### src/rtl/leaf_uart_rx.sv
// 8N1 UART receiver with 16x oversampling, start-edge aligned tick generator,
// sticky framing/overrun flags and a small first-word-fall-through receive FIFO.
module leaf_uart_rx #(
    parameter int DATA_BITS  = 8,
    parameter int OVERSAMPLE = 16,
    parameter int DIV_WIDTH  = 16,
    parameter int FIFO_DEPTH = 4
) (
    input  logic                 clk,
    input  logic                 reset,
    input  logic                 rx,
    input  logic [DIV_WIDTH-1:0] baud_div,
    input  logic                 rd_en,
    output logic [DATA_BITS-1:0] rx_data,
    output logic                 rx_valid,
    output logic                 rx_full,
    output logic                 frame_err,
    output logic                 overrun_err,
    input  logic                 err_clr
);

    localparam int SW = $clog2(OVERSAMPLE);
    localparam int IW = (DATA_BITS > 1) ? $clog2(DATA_BITS) : 1;
    localparam int AW = $clog2(FIFO_DEPTH);

    localparam logic [SW-1:0] HALF_LAST = SW'(OVERSAMPLE / 2 - 1);
    localparam logic [SW-1:0] FULL_LAST = SW'(OVERSAMPLE - 1);
    localparam logic [IW-1:0] BIT_LAST  = IW'(DATA_BITS - 1);
    localparam logic [AW:0]   CNT_FULL  = (AW + 1)'(FIFO_DEPTH);

    typedef enum logic [1:0] {S_IDLE, S_START, S_DATA, S_STOP} state_t;

    state_t                 state_q, state_d;
    logic                   rx_s1_q, rx_s2_q, rx_dly_q;
    logic [DIV_WIDTH-1:0]   div_cnt_q, div_cnt_d;
    logic [SW-1:0]          smp_cnt_q, smp_cnt_d;
    logic [IW-1:0]          bit_idx_q, bit_idx_d;
    logic [DATA_BITS-1:0]   shift_q, shift_d;
    logic [AW-1:0]          wr_ptr_q, wr_ptr_d, rd_ptr_q, rd_ptr_d;
    logic [AW:0]            count_q, count_d;
    logic                   frame_err_q, frame_err_d;
    logic                   overrun_err_q, overrun_err_d;
    logic [DATA_BITS-1:0]   mem [FIFO_DEPTH];

    logic tick, fall, push_req, frame_set;
    logic pop, full, push_ok, ovr_set;

    assign tick = (div_cnt_q == baud_div);
    assign fall = rx_dly_q & ~rx_s2_q;

    always_comb begin
        state_d   = state_q;
        smp_cnt_d = smp_cnt_q;
        bit_idx_d = bit_idx_q;
        shift_d   = shift_q;
        div_cnt_d = tick ? '0 : div_cnt_q + DIV_WIDTH'(1);
        push_req  = 1'b0;
        frame_set = 1'b0;
        case (state_q)
            S_IDLE: begin
                // Restarting the divider here centres every later sample on its bit.
                if (fall) begin
                    state_d   = S_START;
                    smp_cnt_d = '0;
                    div_cnt_d = '0;
                end
            end
            S_START: begin
                if (tick) begin
                    if (smp_cnt_q == HALF_LAST) begin
                        smp_cnt_d = '0;
                        bit_idx_d = '0;
                        state_d   = rx_s2_q ? S_IDLE : S_DATA;
                    end else begin
                        smp_cnt_d = smp_cnt_q + SW'(1);
                    end
                end
            end
            S_DATA: begin
                if (tick) begin
                    if (smp_cnt_q == FULL_LAST) begin
                        smp_cnt_d = '0;
                        shift_d   = {rx_s2_q, shift_q[DATA_BITS-1:1]};
                        if (bit_idx_q == BIT_LAST) begin
                            state_d = S_STOP;
                        end else begin
                            bit_idx_d = bit_idx_q + IW'(1);
                        end
                    end else begin
                        smp_cnt_d = smp_cnt_q + SW'(1);
                    end
                end
            end
            S_STOP: begin
                if (tick) begin
                    if (smp_cnt_q == FULL_LAST) begin
                        smp_cnt_d = '0;
                        state_d   = S_IDLE;
                        push_req  = rx_s2_q;
                        frame_set = ~rx_s2_q;
                    end else begin
                        smp_cnt_d = smp_cnt_q + SW'(1);
                    end
                end
            end
            default: state_d = S_IDLE;
        endcase
    end

    // A push into a full FIFO still succeeds when the head leaves in the same cycle.
    always_comb begin
        pop           = rd_en & (count_q != '0);
        full          = (count_q == CNT_FULL);
        push_ok       = push_req & (~full | pop);
        ovr_set       = push_req & full & ~pop;
        wr_ptr_d      = push_ok ? wr_ptr_q + AW'(1) : wr_ptr_q;
        rd_ptr_d      = pop ? rd_ptr_q + AW'(1) : rd_ptr_q;
        count_d       = count_q;
        if (push_ok && !pop) begin
            count_d = count_q + (AW + 1)'(1);
        end else if (pop && !push_ok) begin
            count_d = count_q - (AW + 1)'(1);
        end
        frame_err_d   = frame_set | (frame_err_q & ~err_clr);
        overrun_err_d = ovr_set | (overrun_err_q & ~err_clr);
    end

    always_ff @(posedge clk or posedge reset) begin
        if (reset) begin
            rx_s1_q       <= 1'b1;
            rx_s2_q       <= 1'b1;
            rx_dly_q      <= 1'b1;
            state_q       <= S_IDLE;
            div_cnt_q     <= '0;
            smp_cnt_q     <= '0;
            bit_idx_q     <= '0;
            shift_q       <= '0;
            wr_ptr_q      <= '0;
            rd_ptr_q      <= '0;
            count_q       <= '0;
            frame_err_q   <= 1'b0;
            overrun_err_q <= 1'b0;
        end else begin
            rx_s1_q       <= rx;
            rx_s2_q       <= rx_s1_q;
            rx_dly_q      <= rx_s2_q;
            state_q       <= state_d;
            div_cnt_q     <= div_cnt_d;
            smp_cnt_q     <= smp_cnt_d;
            bit_idx_q     <= bit_idx_d;
            shift_q       <= shift_d;
            wr_ptr_q      <= wr_ptr_d;
            rd_ptr_q      <= rd_ptr_d;
            count_q       <= count_d;
            frame_err_q   <= frame_err_d;
            overrun_err_q <= overrun_err_d;
        end
    end

    always_ff @(posedge clk) begin
        if (push_ok) begin
            mem[wr_ptr_q] <= shift_q;
        end
    end

    assign rx_valid    = (count_q != '0);
    assign rx_full     = full;
    assign rx_data     = rx_valid ? mem[rd_ptr_q] : '0;
    assign frame_err   = frame_err_q;
    assign overrun_err = overrun_err_q;

endmodule

### config.mk
export PLATFORM = ihp-sg13g2
export DESIGN_NAME = leaf_uart_rx
export DESIGN_NICKNAME = d
export VERILOG_FILES = /design/src/rtl/leaf_uart_rx.sv
export SDC_FILE = /design/constraint.sdc
export NUM_CORES = 1
export LEC_CHECK = 0
export BUFFER_PORTS_ARGS = -buffer_cell sg13g2_buf_2
export CAP_MARGIN = 20
export CORE_AREA = 20 20 139 142
export CTS_CLUSTER_DIAMETER = 150
export DETAILED_ROUTE_END_ITERATION = 8
export DIE_AREA = 0 0 159 162
export PLACE_DENSITY = 0.7
export SYNTH_ARGS = -nofsm -noshare
export SYNTH_HDL_FRONTEND = slang
export SYNTH_SLANG_ARGS = --single-unit
### constraint.sdc
create_clock -name clk -period 3.2 [get_ports clk]
set_input_delay 0.64 -clock clk [delete_from_list [all_inputs] [get_ports clk]]
set_output_delay 0.64 -clock clk [all_outputs]
set_load 0.01 [all_outputs]
* Yosys cells after proc, flatten, opt, wreduce, memory -nomap -nowiden
Memories as Yosys holds them, arrays and structs flattened. Index checks and enable logic that the tools add are counted.
Word-level totals: flip-flop bits (word level) 45, word-level logic and storage cells 102, memories 1, memory bits (writable) 32
Memories:
- mem | words 4, bits a word 8, read ports 1, clocked after memory_dff 0, wr ports 1, RTL line 43 | logic [DATA_BITS-1:0] mem [FIFO_DEPTH];
Cells by class: $add $sub $neg 7, bitwise gates (word level) 14, multiplexer cells 36, reduce and logical (&&, ||, !) cells 13, equal/unequal tests 18
Operators with widths (number):
- two-way mux 16 bit | 3
- two-way mux 3 bit | 7
- two-way mux 4 bit | 5
- two-way mux 2 bit | 9
- inequality test 2 bit, second input constant | 9
- adder 16 x 1 -> 16 bit, second input constant | 1
- == test 16 bit | 1
- one-hot mux 4 bit (3 select lines) | 1
- two-way mux 1 bit | 8
- two-way mux 8 bit | 1
- one-hot mux 2 bit (4 select lines) | 1
- AND reduction 8 bit | 1
- AND 1 bit | 7
- adder 3 x 1 -> 3 bit, second input constant | 2
- == test 3 bit, second input constant | 2
- one-hot mux 3 bit (2 select lines) | 1
- AND reduction 3 bit | 2
- AND reduction 6 bit | 1
- adder 2 x 1 -> 2 bit, second input constant | 2
- adder 4 x 1 -> 4 bit, second input constant | 1
- == test 2 bit, second input constant | 2
- == test 4 x 3 -> 1 bit, second input constant | 1
- == test 4 bit, second input constant | 1
- inverter 1 bit | 4
- other kinds (10) | 15

* Depth between registers and ports, before layout
Gate-level depths: netlist of run 1.
depth in word-level cells 9, depth in mapped cells 8, mapped depth without buffers 6

* Least setup slack after synthesis of run 1
OpenSTA, ideal clock, no wires.
path type input port to flip-flop, start input baud_div[7], end memory mem[0][1], path buffers 1, setup slack 1346 ps, cell stages on the path 7, required time 3078 ps, library setup time 122 ps, arrival time 1732 ps, path through xor2_1 > nor4_1 > nand4_1 > nor2_2 > and4_1 > buf_8 > mux2_1
On the way: word-level cells in the longest chain between the ends 6
Ends and longest elaborated chain:
- from (decl) | RTL line 12 | input logic [DIV_WIDTH-1:0] baud_div,
- == test 16 bit | RTL line 48 | assign tick = (div_cnt_q == baud_div);
- two-way mux 1 bit | RTL line 95 | if (tick) begin
- two-way mux 1 bit | RTL line 59 | case (state_q)
- AND 1 bit | RTL line 114 | push_ok = push_req & (~full | pop);
- two-way mux 1 bit | RTL line 161 | if (push_ok) begin
- two-way mux 1 bit (implied by the code) | RTL line 162 | mem[wr_ptr_q] <= shift_q;
- to (decl) | RTL line 43
No other way between the ends.

* Worst setup path after layout of run 1
start register rd_ptr_q[0], end output rx_data[7]
On the way: word-level cells in the longest chain between the ends 2
Ends and longest elaborated chain:
- from (decl) | RTL line 39 | logic [AW-1:0] wr_ptr_q, wr_ptr_d, rd_ptr_q, rd_ptr_d;
- from (signal assigned) | RTL line 153 | rd_ptr_q <= rd_ptr_d;
- memory read (4 x 8 bit)
- two-way mux 8 bit | RTL line 168 | assign rx_data = rx_valid ? mem[rd_ptr_q] : '0;
- to (decl) | RTL line 14 | output logic [DATA_BITS-1:0] rx_data,
No other way between the ends.

==> out/qor.csv, run 1 <==
stage,metric,value,unit
clocking,Sink Count,77,
floorplan,Die X,159,µm
placement,global placer's final weighted congestion,0.504,
drt,1st-pass router iterations,4,
sta,Least-Margin Pin Slew,0.411,ns
sta,RSZ-0062 raised after global routing,false,
synthesis,top post-synthesis cells by count,"dfrbpq_1, mux2_1, xor2_1, nor2_1, nand2_1",
global_route,initial antenna violation count,0,
layout,nets,444,
synthesis,Cell variety after synth,32,
placement,Placed Instances,404,
global_route,final global-route overflow total,0,
synthesis,"Cell Area, Synth",6900,µm²
sta,endpoints failing setup,0,
global_route,first-pass GRT wire length,17.0,mm
synthesis,post-synthesis sequential area ratio,54.7,%
synthesis,number of synthesized register bits,77,
synthesis,dominant cells by area after synthesis,"dfrbpq_1, mux2_1, xor2_1",
synthesis,Post-Synthesis Cells,334,
global_route,gr usage total,5.78,%
sta,fin worst setup slack,1.17,ns
run_status,status,"complete, but fails checks",
run_status,failing checks,max-fanout violations,
drt,drc violations,0,
floorplan,Tap Cells,0,
sta,Final period util,63.4,%
clocking,postcts setup bufs,0,
global_route,GR peak layer,Metal2,
drt,DRT Wirelength,10.4,mm
sta,final worst path period need,2.03,ns
layout,diodes inserted,0,
clocking,Worst-path clk slew,0.03,ns
drt,1st-iter DRT viols,114,
drt,DR vias,2521,
placement,Setup WS pre-CTS,0.850,ns
floorplan,num ports,33,
clocking,hold-fix buffers at CTS,0,
power,Pwr Total,2.08,mW
floorplan,die footprint,25800,µm²
power,VDD IR max,0.00490,V
global_route,Metal2 Usage GRT,14.9,%
clocking,Root Buffer,buf_4,
placement,hpwl dp,7.79,mm
sta,setup tns final,0,ns
sta,Pins Over Slew Limit,0,
synthesis,"count leader, synth",dfrbpq_1,
floorplan,core area,13900,µm²
sta,Final Hold Viols,0,
clocking,Post-CTS Resized,0,
drt,drt via density,5.95,
sta,Layout Skew,0.00516,ns
synthesis,post-synth top area share,54.7,%
floorplan,row count,31,
global_route,vias in the first global route,2684,
sta,worst slew margin relative to its limit,83.6,%
layout,ratio of cells with drive above 1 in the final layout,11.8,%
drt,DRT antenna net count,0,
layout,Layout Cells excl Fill,424,
worst_setup_path,Worst Setup End Kind,output pin,
sta,Final Hold Slack,0.196,ns
clocking,worst-skew pair later-pin latency,0.33,ns
worst_setup_path,CP max FO,8,
synthesis,Synth Flop Type,dfrbpq_1,
job,Max-Cap Viols,0,
placement,Post-DP Area,7420,µm²
clocking,Clock Tree Buf Depth,2,
power,leakage power,422,nW
sta,max-fanout violation count,1,
worst_setup_path,CP arrival,1.39,ns
power,PwrDens,266,nW/µm²
global_route,largest net degree at the start of global routing,17,
worst_hold_path,worst min path class,reg2reg,
global_route,Metal4 Resource Use GR,0,%
synthesis,"area leader, netlist",dfrbpq_1,
sta,Max Clk Rate,493,MHz
floorplan,Initial Utilization,49.7,%
clocking,Num CTS Buffers,17,
global_route,grt Metal3 use,8.99,%
clocking,depth of the CTS H-tree,4,
placement,# port buffers,32,
layout,final core utilization,56.4,%
layout,synthesis-to-layout area growth,13.5,%
synthesis,Synth warnings,1,
layout,Final Cell Area,7830,µm²
synthesis,Post-Syn Area per Cell,20.7,µm²
drt,wire length per cell,24.4,µm
worst_setup_path,Setup CP Type,reg2out,
worst_setup_path,startpoint class of the critical path,flip-flop,
floorplan,Die Ht,162,µm
worst_setup_path,Worst Path Required,2.56,ns
clocking,CTS tree,built,
-- logic make-up after synthesis --
group | count (synthesis) | synth area share [%]
buffers and inverters | 26 | 3.00
and+or+nand+nor | 117 | 15.6
other | 1 | 0.105
AOI/OAI and AO/OA | 30 | 4.29
muxes | 48 | 14.9
xor gates and xnor gates | 35 | 7.36
DFF | 77 | 54.7
-- state kept, by name (all words and copies together), names as in the netlist --
name,flops
mem,32
div_cnt_q,16
shift_q,8
smp_cnt_q,4
bit_idx_q,3
count_q,3
rd_ptr_q,2
state_q,2
wr_ptr_q,2
frame_err,1
overrun_err,1
rx_dly_q,1
rx_s1_q,1
rx_s2_q,1
-- layer usage --
metal | vias to the layer above | wire [µm]
Metal5 | - | 0
Metal4 | 0 | 109
Metal3 | 24 | 4480
Metal2 | 1116 | 5770
Metal1 | 1381 | -
-- final timing paths --
kind | from | endpoint | slack (ns) | depth (start not counted)
worst max-delay path | rd_ptr_q[0]$_DFFE_PP0P_ | rx_data[7] | 1.17 | 4
worst min-delay path | rx_s1_q$_DFF_PP1_ | rx_s2_q$_DFF_PP1_ | 0.20 | 0
worst max register to register | div_cnt_q[7]$_DFF_PP0_ | mem[3][6]$_DFFE_PP_ | 1.30 | 8
worst min register to register | rx_s1_q$_DFF_PP1_ | rx_s2_q$_DFF_PP1_ | 0.20 | 0
max in group asynchronous | reset | rd_ptr_q[0]$_DFFE_PP0P_ | 1.85 | 5
min in group asynchronous | reset | div_cnt_q[1]$_DFF_PP0_ | 0.57 | 2
-- power breakdown --
part           internal (mW)  total (mW)  switching, mW
clock                  0.379       0.625          0.245
sequential              1.33        1.35         0.0204
combinational         0.0689       0.109         0.0396
total                   1.78        2.08          0.305
-- cell usage in the layout (no fill, tap or decap) --
cell	Yosys	layout
mux2_1	40	40
buf_4	3	1
nor3_1	7	7
or2_1	4	4
or4_1	1	1
xor2_1	27	27
nor2_2	1	1
and2_1	7	7
nand2b_1	4	4
buf_8	1	16
nand3b_1	4	4
nand3_1	12	12
buf_2	1	32
nor2b_1	13	13
nand2_1	17	17
inv_1	12	15
mux4_1	8	8
dfrbpq_1	77	77
nor4_1	7	7
and3_1	1	1
a21oi_1	9	9
xnor2_1	8	8
nand4_1	9	9
buf_1	9	21
nor2_1	23	23
o21ai_1	14	14
a21o_1	4	4
tiehi	1	32
a22oi_1	2	2
and4_1	5	5
a221oi_1	1	1
or3_1	2	2
-- area by class of cell --
type | instances | area, µm²
fillers | 721 | 6060
repair buffers | 53 | 443
multi-input cells | 230 | 2910
clock buffers | 17 | 392
inverters | 12 | 65.3
flip-flops and latches | 77 | 3770
tie cells | 32 | 232
clock inverters | 3 | 16.3
-- worst max-delay path, cell delays in order, from the launching register on --
cell and delay (ns):
dfrbpq_1 0.20, buf_1 0.35, mux4_1 0.33, nor2b_1 0.08, buf_2 0.09
Note: power is estimated with default switching activity, not from simulation.
==> run 2: changes to the inputs <==
PLACE_DENSITY = 0.72   (was 0.7)
clock period = 1.78 ns   (was 3.2 ns; I/O delays follow)
==> out/qor.csv, run 2 (same netlist as run 1, synthesis figures left out) <==
stage,metric,value,unit,change
clocking,depth of the CTS H-tree,4,,unchanged
placement,# port buffers,32,,unchanged
drt,Routed Metal4 length,192,µm,was 109 µm
layout,diodes inserted,0,,unchanged
sta,Final Hold Viols,0,,unchanged
power,PwrDens,473,nW/µm²,was 266 nW/µm²
drt,1st-iter DRT viols,111,,was 114
global_route,final global-route overflow total,0,,unchanged
worst_hold_path,worst min path class,in2reg,,was reg2reg
clocking,Post-CTS Resized,0,,unchanged
sta,setup tns final,0,ns,unchanged
run_status,failing checks,max-fanout violations,,unchanged
worst_setup_path,R2R setup slack,0.18,ns,was 1.30 ns
clocking,Sink Count,77,,unchanged
global_route,largest net degree at the start of global routing,17,,unchanged
worst_setup_path,CP arrival,1.79,ns,was 1.39 ns
worst_hold_path,Hold EP,rx_s1_q$_DFF_PP1_,,was rx_s2_q$_DFF_PP1_
floorplan,Initial Utilization,49.7,%,unchanged
global_route,first-pass GRT wire length,16.9,mm,was 17.0 mm
floorplan,num ports,33,,unchanged
floorplan,core area,13900,µm²,unchanged
worst_setup_path,r2r startpoint,div_cnt_q[7]$_DFF_PP0_,,unchanged
clocking,CTS tree,built,,unchanged
worst_setup_path,Worst Setup End Kind,flip-flop,,was output pin
clocking,Clock Tree Buf Depth,2,,unchanged
layout,Biggest register,mem,,unchanged
placement,hpwl dp,7.82,mm,was 7.79 mm
worst_setup_path,Worst Path Required,1.97,ns,was 2.56 ns
floorplan,row count,31,,unchanged
sta,max-fanout violation count,1,,unchanged
worst_setup_path,Setup CP Type,reg2reg,,was reg2out
sta,Pins Over Slew Limit,0,,unchanged
floorplan,Die Ht,162,µm,unchanged
global_route,initial antenna violation count,0,,unchanged
power,Pwr Total,3.74,mW,was 2.08 mW
layout,synthesis-to-layout area growth,14.7,%,was 13.5%
sta,Least-Margin Pin Slew,0.242,ns,was 0.411 ns
clocking,Worst-path clk slew,0.03,ns,about the same
sta,worst slew margin relative to its limit,90.4,%,was 83.6%
drt,wire length per cell,24.2,µm,was 24.4 µm
clocking,Root Buffer,buf_4,,unchanged
power,VDD IR max,0.00625,V,was 0.00490 V
layout,Multi-input gate area,2910,µm²,unchanged
layout,top flop regs,"mem x32, div_cnt_q x16, shift_q x8",,unchanged
sta,RSZ-0062 raised after global routing,false,,unchanged
floorplan,Tap Cells,0,,unchanged
layout,"most common cell after layout, fill and taps aside",dfrbpq_1,,unchanged
floorplan,Die X,159,µm,unchanged
layout,max FFs per register,32,,unchanged
sta,endpoints failing setup,0,,unchanged
sta,final worst path period need,1.60,ns,
layout,ratio of cells with drive above 1 in the final layout,13.8,%,was 11.8%
power,leakage power,415,nW,was 422 nW
job,Max-Cap Viols,0,,unchanged
drt,drt via density,5.98,,was 5.95
sta,Max Clk Rate,625,MHz,
clocking,postcts setup bufs,0,,unchanged
worst_setup_path,startpoint class of the critical path,flip-flop,,unchanged
sta,Final period util,89.9,%,
global_route,vias in the first global route,2694,,was 2684
worst_hold_path,hold path startpoint,rx,,was rx_s1_q$_DFF_PP1_
worst_setup_path,CP max FO,6,,was 8
floorplan,die footprint,25800,µm²,unchanged
worst_hold_path,hold path cells,2,,was 0
drt,DRT antenna net count,0,,unchanged
placement,global placer's final weighted congestion,0.510,,was 0.504
drt,drc violations,0,,unchanged
layout,most frequent cells in the layout,"dfrbpq_1, mux2_1, buf_2",,"was dfrbpq_1, mux2_1, buf_2, tiehi, xor2_1"
global_route,gr usage total,5.75,%,was 5.78%
drt,DRT Wirelength,10.3,mm,was 10.4 mm
layout,Fill cells,740,,was 721
drt,routed wl Metal3,4.53,mm,was 4.48 mm
worst_setup_path,Reg-to-Reg End,count_q[0]$_DFFE_PP0P_,,was mem[3][6]$_DFFE_PP_
clocking,hold-fix buffers at CTS,0,,unchanged
worst_setup_path,reg2reg path depth,8,,unchanged
clocking,worst-skew pair later-pin latency,0.33,ns,about the same
layout,nets,448,,was 444
sta,Layout Skew,0.00262,ns,was 0.00516 ns
clocking,Num CTS Buffers,17,,unchanged
layout,register area,3770,µm²,unchanged
drt,1st-pass router iterations,4,,unchanged
drt,DR vias,2558,,was 2521
run_status,status,"complete, but fails checks",,unchanged
drt,sum of routed wire segments on Metal2,5.63,mm,was 5.77 mm
==> run 2: how the worst max path moves through the flow <==
stage                                  startpoint                     end  slack (ns)
final                      div_cnt_q[7]$_DFF_PP0_  count_q[0]$_DFFE_PP0P_        0.18
after global routing      div_cnt_q[14]$_DFF_PP0_  count_q[0]$_DFFE_PP0P_        0.04
after CTS                  div_cnt_q[7]$_DFF_PP0_  count_q[0]$_DFFE_PP0P_        0.17
after detailed placement             baud_div[14]  count_q[0]$_DFFE_PP0P_       0.009
after global placement               baud_div[14]  count_q[0]$_DFFE_PP0P_        0.06
after floorplan                       baud_div[7]     mem[0][1]$_DFFE_PP_        0.21
==> run 2: routing by layer <==
layer / track usage [%] / vias up / part of all wire (%)
Metal1: - / 1398 / -
Metal5: 0 / - / 0
Metal2: 14.9 / 1122 / 54
Metal4: 0.0715 / 0 / 1.9
Metal3: 8.80 / 38 / 44
==> run 2: area by class of cell <==
type | instances | area share (%)
tie cells | 32 | 2.93
flip-flops and latches | 77 | 47.7
clock buffers | 17 | 4.95
clock inverters | 3 | 0.206
multi-input cells | 230 | 36.8
repair buffers | 57 | 6.63
inverters | 12 | 0.825
==> run 2: power by group <==
group	internal, mW	switching, mW
Sequential	2.39	0.0375
Combinational	0.124	0.0696
Clock	0.681	0.436
Total	3.20	0.543
==> run 2: stage by stage <==
step	hold slack (ns)	utilization, %	instances	instance area (µm²)	setup WS (ns)
global route	0.101	57.0	428	7910	0.0355
detailed placement	0.187	54.0	408	7510	0.00852
CTS	0.117	57.0	428	7910	0.168
floorplan	0.184	-	365	7120	0.210
finish	0.131	57.0	428	7910	0.180
global placement	0.185	54.0	408	7510	0.0571
==> run 2: critical path, stage by stage (launching register included) <==
cell and delay [ns]:
dfrbpq_1 0.23, xor2_1 0.13, nor4_1 0.24, nand4_1 0.23, buf_1 0.18, buf_2 0.13
nor3_1 0.11, nor4_1 0.07, nor4_1 0.14
==> run 3: changes to the inputs <==
MAX_ROUTING_LAYER = Metal4   (was unset)
==> out/qor.csv, run 3 (same netlist as run 1, synthesis figures left out) <==
stage,metric,value,unit,change
worst_setup_path,CP Cell Sequence,"xor2_1, nor4_1, nand4_1, buf_1, buf_2, nor3_1, nor4_1, nor4_1",,unchanged
layout,Fill cells,740,,unchanged
sta,final worst path period need,1.59,ns,was 1.60 ns
worst_setup_path,CP most frequent cell,nor4_1,,unchanged
job,Max-Cap Viols,0,,unchanged
clocking,Sink Count,77,,unchanged
global_route,final global-route overflow total,0,,unchanged
floorplan,num ports,33,,unchanged
power,leakage power,415,nW,unchanged
layout,register area,3770,µm²,unchanged
placement,Setup WS pre-CTS,0.00852,ns,unchanged
drt,Top Layer Used,Metal4,,unchanged
drt,DRT antenna net count,0,,unchanged
drt,DR vias,2558,,unchanged
sta,max-fanout violation count,1,,unchanged
power,PwrDens,473,nW/µm²,about the same
power,VDD IR max,0.00625,V,about the same
clocking,Root Buffer,buf_4,,unchanged
global_route,initial antenna violation count,0,,unchanged
clocking,postcts setup bufs,0,,unchanged
floorplan,Die X,159,µm,unchanged
worst_setup_path,Setup CP Type,reg2reg,,unchanged
placement,Placed Instances,408,,unchanged
layout,"most common cell after layout, fill and taps aside",dfrbpq_1,,unchanged
worst_hold_path,hold path startpoint,rx,,unchanged
worst_setup_path,Worst Setup End Kind,flip-flop,,unchanged
clocking,Num CTS Buffers,17,,unchanged
sta,endpoints failing setup,0,,unchanged
worst_hold_path,worst min path class,in2reg,,unchanged
worst_setup_path,startpoint class of the critical path,flip-flop,,unchanged
drt,DRT Wirelength,10.4,mm,was 10.3 mm
worst_setup_path,r2r startpoint,div_cnt_q[7]$_DFF_PP0_,,unchanged
drt,Routed Metal4 length,283,µm,was 192 µm
sta,fin worst setup slack,0.191,ns,was 0.180 ns
layout,max FFs per register,32,,unchanged
worst_setup_path,CP arrival,1.78,ns,was 1.79 ns
global_route,gr usage total,8.00,%,was 5.75%
drt,sum of routed wire segments on Metal2,5.58,mm,was 5.63 mm
floorplan,core area,13900,µm²,unchanged
layout,final core utilization,57.0,%,unchanged
run_status,status,"complete, but fails checks",,unchanged
clocking,Post-CTS Resized,0,,unchanged
worst_hold_path,Hold EP,rx_s1_q$_DFF_PP1_,,unchanged
clocking,depth of the CTS H-tree,4,,unchanged
layout,Multi-input gate area,2910,µm²,unchanged
sta,Final Hold Slack,0.130,ns,was 0.131 ns
layout,Layout Cells excl Fill,428,,unchanged
sta,RSZ-0062 raised after global routing,false,,unchanged
worst_setup_path,R2R setup slack,0.19,ns,was 0.18 ns
placement,global placer's final weighted congestion,0.631,,was 0.510
floorplan,row count,31,,unchanged
global_route,vias in the first global route,2715,,was 2694
clocking,Worst-path clk slew,0.03,ns,about the same
sta,Pins Over Slew Limit,0,,unchanged
run_status,failing checks,max-fanout violations,,unchanged
clocking,hold-fix buffers at CTS,0,,unchanged
drt,wire length per cell,24.2,µm,about the same
worst_setup_path,CP max stage delay,0.25,ns,was 0.24 ns
drt,routed wl Metal3,4.49,mm,was 4.53 mm
placement,# port buffers,32,,unchanged
worst_setup_path,reg2reg path depth,8,,unchanged
layout,top flop regs,"mem x32, div_cnt_q x16, shift_q x8",,unchanged
sta,Final period util,89.2,%,was 89.9%
worst_setup_path,CP max FO,6,,unchanged
placement,hpwl dp,7.82,mm,unchanged
sta,Least-Margin Pin Slew,0.244,ns,was 0.242 ns
worst_setup_path,Slowest cell on crit path,nor4_1,,unchanged
global_route,first-pass GRT wire length,16.9,mm,about the same
drt,1st-iter DRT viols,104,,was 111
floorplan,Initial Utilization,49.7,%,unchanged
sta,Layout Skew,0.00270,ns,was 0.00262 ns
worst_setup_path,Worst Path Required,1.97,ns,about the same
layout,Biggest register,mem,,unchanged
sta,worst slew margin relative to its limit,90.3,%,was 90.4%
floorplan,Tap Cells,0,,unchanged
drt,1st-pass router iterations,4,,unchanged
global_route,largest net degree at the start of global routing,17,,unchanged
layout,most frequent cells in the layout,"dfrbpq_1, mux2_1, buf_2",,unchanged
clocking,CTS tree,built,,unchanged
layout,synthesis-to-layout area growth,14.7,%,unchanged
sta,setup tns final,0,ns,unchanged
layout,nets,448,,unchanged
drt,drt via density,5.98,,unchanged
worst_hold_path,hold path cells,2,,unchanged
clocking,Clock Tree Buf Depth,2,,unchanged
floorplan,Die Ht,162,µm,unchanged
worst_setup_path,Reg-to-Reg End,count_q[0]$_DFFE_PP0P_,,unchanged
layout,diodes inserted,0,,unchanged
sta,Max Clk Rate,629,MHz,was 625 MHz
drt,drc violations,0,,unchanged
clocking,worst-skew pair later-pin latency,0.33,ns,about the same
layout,ratio of cells with drive above 1 in the final layout,13.8,%,unchanged
floorplan,die footprint,25800,µm²,unchanged
sta,Final Hold Viols,0,,unchanged
==> run 3: cell counts in the layout (fill, tap and decap cells not counted) <==
No cell type changed its count.
==> run 3: metrics by stage <==
stage / area (µm²) / power [mW]
final: 7910 / 3.74
after global routing: 7910 / 3.86
after CTS: 7910 / 3.77
after detailed placement: 7510 / 2.65
after global placement: 7510 / 2.64
after floorplan: 7120 / 2.60
==> run 3: where the power goes <==
| part | internal [mW] | switching [mW] | total, mW |
|---|---|---|---|
| sequential | 2.39 | 0.0380 | 2.43 |
| clock | 0.681 | 0.437 | 1.12 |
| combinational | 0.124 | 0.0699 | 0.194 |
==> run 3: worst max-delay path: cells and delay by family, from the launching register on <==
kind	cells	cell delay, ns
XOR/XNOR	1	0.13
AND/OR/NAND/NOR	5	0.80
buffers and inverters	2	0.30
flip-flops	1	0.23
==> run 3: metal layers <==
layer / GRT usage, % / vias up
Metal3: 8.79 / 49
Metal2: 14.9 / 1111
Metal1: - / 1398
Metal5: - / -
Metal4: 0.0715 / 0
==> run 3: cell type report <==
cell class                      instances  area share, %
Timing Repair Buffer                   57           6.63
Inverter                               12          0.825
Clock buffer                           17           4.95
Tie cell                               32           2.93
Multi-Input combinational cell        230           36.8
Sequential cell                        77           47.7
Clock inverter                          3          0.206
==> run 3: worst max-delay path by stage <==
stage | startpoint | endpoint | slack (ns) | cells after the start
floorplan | baud_div[7] | mem[0][1]$_DFFE_PP_ | 0.21 | 7
global route | div_cnt_q[14]$_DFF_PP0_ | count_q[0]$_DFFE_PP0P_ | 0.04 | 8
detailed placement | baud_div[14] | count_q[0]$_DFFE_PP0P_ | 0.009 | 9
global placement | baud_div[14] | count_q[0]$_DFFE_PP0P_ | 0.06 | 9
CTS | div_cnt_q[7]$_DFF_PP0_ | count_q[0]$_DFFE_PP0P_ | 0.17 | 8
finish | div_cnt_q[7]$_DFF_PP0_ | count_q[0]$_DFFE_PP0P_ | 0.19 | 8
